`src/rtl/seq_divider64_pkg.sv`:
```
// Shared constants for the sequential restoring divider: default sizes and
// the FSM state encoding.
package seq_divider64_pkg;

    localparam int WIDTH_DEF = 64;
    localparam int CNT_W_DEF = 7;

    typedef logic [2:0] state_t;

    localparam state_t ST_IDLE = 3'd0;
    localparam state_t ST_PREP = 3'd1;
    localparam state_t ST_ITER = 3'd2;
    localparam state_t ST_FIX  = 3'd3;
    localparam state_t ST_DONE = 3'd4;

endpackage

```
`src/rtl/seq_divider64_div_step.sv`:
```
// One restoring-division step: shift in the next dividend bit, trial-subtract
// the divisor magnitude, and keep the difference only if it did not borrow.
module seq_divider64_div_step #(
    parameter int WIDTH = 64
) (
    input  logic [WIDTH-1:0] rem_i,
    input  logic             bit_i,
    input  logic [WIDTH-1:0] dvs_i,
    output logic [WIDTH-1:0] rem_o,
    output logic             q_o
);

    logic [WIDTH-1:0] low_s;
    logic [WIDTH-1:0] diff_s;
    logic             carry_s;

    // rem_i[WIDTH-1] is the (WIDTH+1)-th bit of the shifted value; when it is
    // set the shifted value already exceeds any WIDTH-bit divisor.
    assign low_s              = {rem_i[WIDTH-2:0], bit_i};
    assign {carry_s, diff_s}  = {1'b0, low_s} + {1'b0, ~dvs_i} + {{WIDTH{1'b0}}, 1'b1};
    assign q_o                = rem_i[WIDTH-1] | carry_s;
    assign rem_o              = q_o ? diff_s : low_s;

endmodule

```
`src/rtl/seq_divider64.sv`:
```
// Multi-cycle signed/unsigned restoring divider: IDLE -> PREP -> WIDTH x ITER
// -> FIX -> DONE, fixed latency regardless of operands.
module seq_divider64
    import seq_divider64_pkg::*;
#(
    parameter int WIDTH = WIDTH_DEF,
    parameter int CNT_W = CNT_W_DEF
) (
    input  logic             clk,
    input  logic             rst,
    input  logic             start,
    input  logic             signed_op,
    input  logic [WIDTH-1:0] dividend,
    input  logic [WIDTH-1:0] divisor,
    output logic             ready,
    output logic             done,
    output logic [WIDTH-1:0] quotient,
    output logic [WIDTH-1:0] remainder,
    output logic             dz_flag,
    output logic             of_flag
);

    localparam logic [WIDTH-1:0] ONE_W   = {{(WIDTH-1){1'b0}}, 1'b1};
    localparam logic [WIDTH-1:0] MIN_NEG = {1'b1, {(WIDTH-1){1'b0}}};
    localparam logic [CNT_W-1:0] ONE_C   = {{(CNT_W-1){1'b0}}, 1'b1};
    localparam logic [CNT_W-1:0] LAST_C  = CNT_W'(WIDTH - 1);

    function automatic logic [WIDTH-1:0] neg_w(input logic [WIDTH-1:0] v);
        return ~v + ONE_W;
    endfunction

    state_t           state_q, state_d;
    logic [CNT_W-1:0] cnt_q, cnt_d;
    logic [WIDTH-1:0] dvd_q, dvd_d;
    logic [WIDTH-1:0] sh_q, sh_d;
    logic [WIDTH-1:0] mag_q, mag_d;
    logic [WIDTH-1:0] rem_q, rem_d;
    logic             signed_q, signed_d;
    logic             qsign_q, qsign_d;
    logic             rsign_q, rsign_d;
    logic             dz_q, dz_d;
    logic             of_q, of_d;

    logic             ready_q, ready_d;
    logic             done_q, done_d;
    logic [WIDTH-1:0] quotient_q, quotient_d;
    logic [WIDTH-1:0] remainder_q, remainder_d;
    logic             dz_flag_q, dz_flag_d;
    logic             of_flag_q, of_flag_d;

    logic [WIDTH-1:0] step_rem_s;
    logic             step_q_s;
    logic             neg_dvd_s;
    logic             neg_dvs_s;

    seq_divider64_div_step #(.WIDTH(WIDTH)) u_step (
        .rem_i (rem_q),
        .bit_i (sh_q[WIDTH-1]),
        .dvs_i (mag_q),
        .rem_o (step_rem_s),
        .q_o   (step_q_s)
    );

    assign neg_dvd_s = signed_q & dvd_q[WIDTH-1];
    assign neg_dvs_s = signed_q & mag_q[WIDTH-1];

    // Next-state and datapath computation for every FSM state.
    always_comb begin
        state_d     = state_q;
        cnt_d       = cnt_q;
        dvd_d       = dvd_q;
        sh_d        = sh_q;
        mag_d       = mag_q;
        rem_d       = rem_q;
        signed_d    = signed_q;
        qsign_d     = qsign_q;
        rsign_d     = rsign_q;
        dz_d        = dz_q;
        of_d        = of_q;
        quotient_d  = quotient_q;
        remainder_d = remainder_q;
        dz_flag_d   = dz_flag_q;
        of_flag_d   = of_flag_q;

        case (state_q)
            ST_IDLE: begin
                if (start) begin
                    dvd_d    = dividend;
                    sh_d     = dividend;
                    mag_d    = divisor;
                    signed_d = signed_op;
                    state_d  = ST_PREP;
                end else begin
                    state_d  = ST_IDLE;
                end
            end
            ST_PREP: begin
                sh_d    = neg_dvd_s ? neg_w(dvd_q) : dvd_q;
                mag_d   = neg_dvs_s ? neg_w(mag_q) : mag_q;
                qsign_d = neg_dvd_s ^ neg_dvs_s;
                rsign_d = neg_dvd_s;
                dz_d    = (mag_q == {WIDTH{1'b0}});
                of_d    = signed_q & (dvd_q == MIN_NEG) & (mag_q == {WIDTH{1'b1}});
                rem_d   = {WIDTH{1'b0}};
                cnt_d   = LAST_C;
                state_d = ST_ITER;
            end
            ST_ITER: begin
                // sh_q shifts dividend bits out of the top and quotient bits in at the bottom.
                rem_d = step_rem_s;
                sh_d  = {sh_q[WIDTH-2:0], step_q_s};
                if (cnt_q == {CNT_W{1'b0}}) begin
                    state_d = ST_FIX;
                end else begin
                    cnt_d   = cnt_q - ONE_C;
                end
            end
            ST_FIX: begin
                if (dz_q) begin
                    quotient_d  = {WIDTH{1'b1}};
                    remainder_d = dvd_q;
                end else if (of_q) begin
                    quotient_d  = dvd_q;
                    remainder_d = {WIDTH{1'b0}};
                end else begin
                    quotient_d  = qsign_q ? neg_w(sh_q) : sh_q;
                    remainder_d = rsign_q ? neg_w(rem_q) : rem_q;
                end
                dz_flag_d = dz_q;
                of_flag_d = of_q;
                state_d   = ST_DONE;
            end
            ST_DONE: begin
                state_d = ST_IDLE;
            end
            default: begin
                state_d = ST_IDLE;
            end
        endcase

        ready_d = (state_d == ST_IDLE);
        done_d  = (state_d == ST_DONE);
    end

    // Control state: FSM, iteration counter and handshake outputs.
    always_ff @(posedge clk or posedge rst) begin
        if (rst) begin
            state_q <= ST_IDLE;
            cnt_q   <= {CNT_W{1'b0}};
            ready_q <= 1'b1;
            done_q  <= 1'b0;
        end else begin
            state_q <= state_d;
            cnt_q   <= cnt_d;
            ready_q <= ready_d;
            done_q  <= done_d;
        end
    end

    // Working datapath registers for the division in flight.
    always_ff @(posedge clk or posedge rst) begin
        if (rst) begin
            dvd_q    <= {WIDTH{1'b0}};
            sh_q     <= {WIDTH{1'b0}};
            mag_q    <= {WIDTH{1'b0}};
            rem_q    <= {WIDTH{1'b0}};
            signed_q <= 1'b0;
            qsign_q  <= 1'b0;
            rsign_q  <= 1'b0;
            dz_q     <= 1'b0;
            of_q     <= 1'b0;
        end else begin
            dvd_q    <= dvd_d;
            sh_q     <= sh_d;
            mag_q    <= mag_d;
            rem_q    <= rem_d;
            signed_q <= signed_d;
            qsign_q  <= qsign_d;
            rsign_q  <= rsign_d;
            dz_q     <= dz_d;
            of_q     <= of_d;
        end
    end

    // Result registers, written only in FIX and held otherwise.
    always_ff @(posedge clk or posedge rst) begin
        if (rst) begin
            quotient_q  <= {WIDTH{1'b0}};
            remainder_q <= {WIDTH{1'b0}};
            dz_flag_q   <= 1'b0;
            of_flag_q   <= 1'b0;
        end else begin
            quotient_q  <= quotient_d;
            remainder_q <= remainder_d;
            dz_flag_q   <= dz_flag_d;
            of_flag_q   <= of_flag_d;
        end
    end

    assign ready     = ready_q;
    assign done      = done_q;
    assign quotient  = quotient_q;
    assign remainder = remainder_q;
    assign dz_flag   = dz_flag_q;
    assign of_flag   = of_flag_q;

endmodule

```
`config.mk`:
```
export PLATFORM = asap7
export DESIGN_NAME = seq_divider64
export DESIGN_NICKNAME = d
export VERILOG_FILES = /design/src/rtl/seq_divider64_pkg.sv /design/src/rtl/seq_divider64_div_step.sv /design/src/rtl/seq_divider64.sv
export SDC_FILE = /design/constraint.sdc
export NUM_CORES = 2
export LEC_CHECK = 0
export ABC_AREA = 1
export BUFFER_PORTS_ARGS = -buffer_cell BUFx2_ASAP7_75t_R
export CAP_MARGIN = 20
export CORE_AREA = 2 2 31.7 46.7
export CORNER = TC
export DETAILED_ROUTE_END_ITERATION = 10
export DIE_AREA = 0 0 33.7 48.7
export PLACE_DENSITY = 0.57
export SLEW_MARGIN = 15
export SYNTH_ARGS = -nofsm -noshare
export SYNTH_HDL_FRONTEND = slang
export SYNTH_SLANG_ARGS = --single-unit
```
`constraint.sdc`:
```
# times in ps, capacitances in fF
create_clock -name clk -period 2600 [get_ports clk]
set_input_delay 520 -clock clk [delete_from_list [all_inputs] [get_ports clk]]
set_output_delay 520 -clock clk [all_outputs]
set_load 10 [all_outputs]
```
==> flow_summary.yaml <==
timing:
  worstMarginPinSlew_ps: 298
  finalSetupViolations: 0
  skew_ps: 14.1
  hold_viol: 0
  finalSetupTns_ps: 0
  period_share_pct: 39.7
  fmax_mhz: 969
  maxSlewViolCount: 0
  relSlewSlack_pct: 6.77
  fin_crit_ps: 1032
  rsz0062_at_grt: "no"
  holdWs_ps: 57.9
cts:
  cts_tree: "built"
  clock-sinks: 402
  cts_max_path_buffers: 3
  ctsResizeCount: 0
  h-tree-depth: 1
  cts_made_buffers: 24
  cts_hold_buf: 0
  cts-root-buf: "BUFx16f"
  clk_latency_ps: 91
  clk_pin_slew_ps: 18
  postCtsSetupRepairBufs: 0
floorplanning:
  core_sq_mm: 0.00131
  rows: 164
  ios: 264
  die-area_sq_mm: 0.00164
  start_util_pct: 39.9
  die_width_um: 33.7
  die_h_um: 48.7
placed_design:
  dp_cells: 5094
  gp_congestion: 0.605
  dp_hpwl_mm: 12.8
  portBuffers: 263
logic_synthesis:
  yosysSeqAreaShare_pct: 29.1
  ys_ff_latch: 402
  synth_ff_type: "DFFASRHQNx1"
  synth_cell_types: 51
  syn_area_per_cell_sq_um: 0.123
  synthCells: 4268
  synthesis.area_sq_um: 524
  async_reset_ff_share_pct: 100
  yosys_warnings: 1
final_layout:
  layout-drive-gt1-share_pct: 25.2
  n_antenna_cell: 0
  areaGrowthSynthToFinish_pct: 7.61
  multi_input_area_sq_um: 321
  nets: 4846
  seqCellArea_sq_um: 152
  fillerInstances: 7283
  fin_cells: 5140
global_route:
  gr-total-overflow: 0
  grt_max_degree: 118
  grt_pass1_vias: 36100
  grt_usage_pct: 11.6
  grt_pass1_wl_mm: 23.5
detailed_routing:
  drt_iter0_markers: 795
  vias: 41700
  drtPass1Iterations: 5
  ant_nets: 0
  drcViolationCount: 0
  via_per_inst: 8.10
  wire_per_inst_um: 3.23
  drt-total-wl_mm: 16.6
critical_path:
  path_cells: "BUFx2 -> AND3x1 -> BUFx10 -> INVx2 -> NAND2x1 -> NAND2x1 -> INVx2 -> BUFx3 -> OA21x2 -> OA21x2 -> OA21x2 -> AO21x1"
  max_stage_delay_ps: 114
  critPathKind: "input port to flop"
  worst_path_most_repeated_cell: "OA21x2"
  crit_slowest_cell: "INVx2"
  crit_required_ps: 2663
  critPathCaptureType: "flop"
  cp_max_fo: 117
  r2r_cells: 11
  cp.arrival_ps: 1095
  startpoint_type: "input port"
power:
  leakagePower_nw: 442
  powerDensity_mw_per_mm2: 2840
  power.total_w: 0.00160
  vdd_ir_drop_max_mv: 1.13
flow_run:
  drv_cap: 0
worst_hold_path:
  hp-class: "flop to flop"
  whs_path_depth: 1
run_status:
  status: "completed"
state kept, by name, summed over array words and instances, names as in the netlist, 2 cells and up:
name,flops
rem_q,64
mag_q,64
dvd_q,64
remainder,64
quotient,64
cnt_q,7
state_q,2
sh_q,64
per-stage QoR:
stage / utilization (%) / cell area [sq um] / setup WS [ps]
final: 42.9 / 564 / 1568
after global routing: 42.9 / 564 / 1551
after CTS: 42.8 / 562 / 1584
after detailed placement: 41.9 / 550 / 1489
after global placement: 41.9 / 550 / 1491
after floorplan: - / 541 / 556
placed cells by master (no fill, tap or decap), types with 5 or more instances in the layout:
cell and count:
AO32x1 9, AND4x1 54, AND2x2 342, XNOR2x1 19, BUFx2 267, NOR2x2 5, OA21x2 258, OR4x1 30
AND2x4 25, INVx2 11, NAND3x1 42, OR5x1 6, AOI21x1 248, OR2x2 30, INVx1 528, OR3x1 88
AND5x1 12, NAND2x1 243, XOR2x2 61, AO221x1 25, OAI22x1 40, AO21x1 442, OAI21x1 223, OA211x2 9
BUFx16f 6, BUFx3 26, AOI22x1 130, AO22x1 29, OA22x2 30, BUFx24 23, NOR2x1 341, AOI221x1 12
DFFASRHQNx1 402, NOR3x1 38, TIEHIx1 402, BUFx6f 6, AND3x1 173, XNOR2x2 56
cells in the mapped netlist (10+ instances only):
cell type	n	area share [%]
AND2x2	342	5.7
AOI22x1	130	3.6
AND4x1	54	1.1
NAND3x1	42	1.3
OA22x2	30	0.84
OR2x2	30	0.50
INVx1	538	4.5
DFFASRHQNx1	402	29
XNOR2x2	56	1.7
BUFx6f	40	1.1
AO21x1	442	7.4
BUFx12f	10	0.50
AO22x1	29	0.73
AND3x1	173	2.9
AOI221x1	12	0.47
OR3x1	88	1.5
BUFx4f	18	0.40
XOR2x2	61	1.9
BUFx2	196	2.7
NOR3x1	38	1.2
AOI21x1	248	5.5
NAND2x1	243	4.1
OA21x2	258	5.0
AO221x1	25	0.70
AND5x1	12	0.27
BUFx3	16	0.27
OAI21x1	223	5.0
NOR2x1	341	5.7
AND2x4	25	0.70
XNOR2x1	19	0.63
OR4x1	30	0.58
OAI22x1	40	1.1
layout make-up:
type	count	share of cell area, %
Clock inverter	7	0.124
Inverter	545	4.31
Tap cell	411	2.13
Timing Repair Buffer	300	4.24
Sequential cell	402	27.0
Clock buffer	35	2.13
Tie cell	402	3.12
Multi-Input combinational cell	3038	56.9
layer usage:
| layer | share of wire [%] | wire, um | vias to the layer above | GRT usage, % |
|---|---|---|---|---|
| M1 | - | - | 14800 | - |
| M2 | 35 | 5830 | 24200 | 24.7 |
| M3 | 53 | 8860 | 2411 | 26.3 |
| M4 | 8.3 | 1370 | 285 | 2.33 |
| M5 | 3.2 | 536 | 0 | 2.35 |
| M6 | 0 | 0 | 0 | 0 |
| M7 | 0 | 0 | - | 0 |
logic make-up after synthesis:
kind of cell | Yosys count | share of synthesized area, %
simple gates | 1438 | 26.0
xor+xnor | 136 | 4.22
fa+ha+maj | 2 | 0.0640
buf+inv | 827 | 9.65
other cells | 1 | 0.00835
compound gates | 1462 | 31.0
flops | 402 | 29.1
critical path: cells and delay by family:
kind,cells,cell delay (ps)
buffers and inverters,5,304
and+or+nand+nor,3,118
AOI/OAI and AO/OA,4,98
where the power goes:
| part | internal, W | leakage (nW) | switching, W |
|---|---|---|---|
| Combinational | 0.000391 | 352 | 0.000611 |
| Clock | 0.000104 | 20.0 | 0.0000717 |
| Sequential | 0.000291 | 69.7 | 0.000131 |
| Total | 0.000786 | 442 | 0.000814 |
path summary, 6_finish.rpt:
check	startpoint	endpoint	slack, ps
worst max-delay path	start	mag_q[38]	1568
worst min-delay path	remainder[7]	remainder[7]	58
worst max register to register	state_q[0]	mag_q[38]	1909
worst min register to register	remainder[7]	remainder[7]	58
max in group asynchronous	rst	mag_q[9]	1668
min in group asynchronous	rst	quotient[51]	458
(Power assumes the default switching activity.)
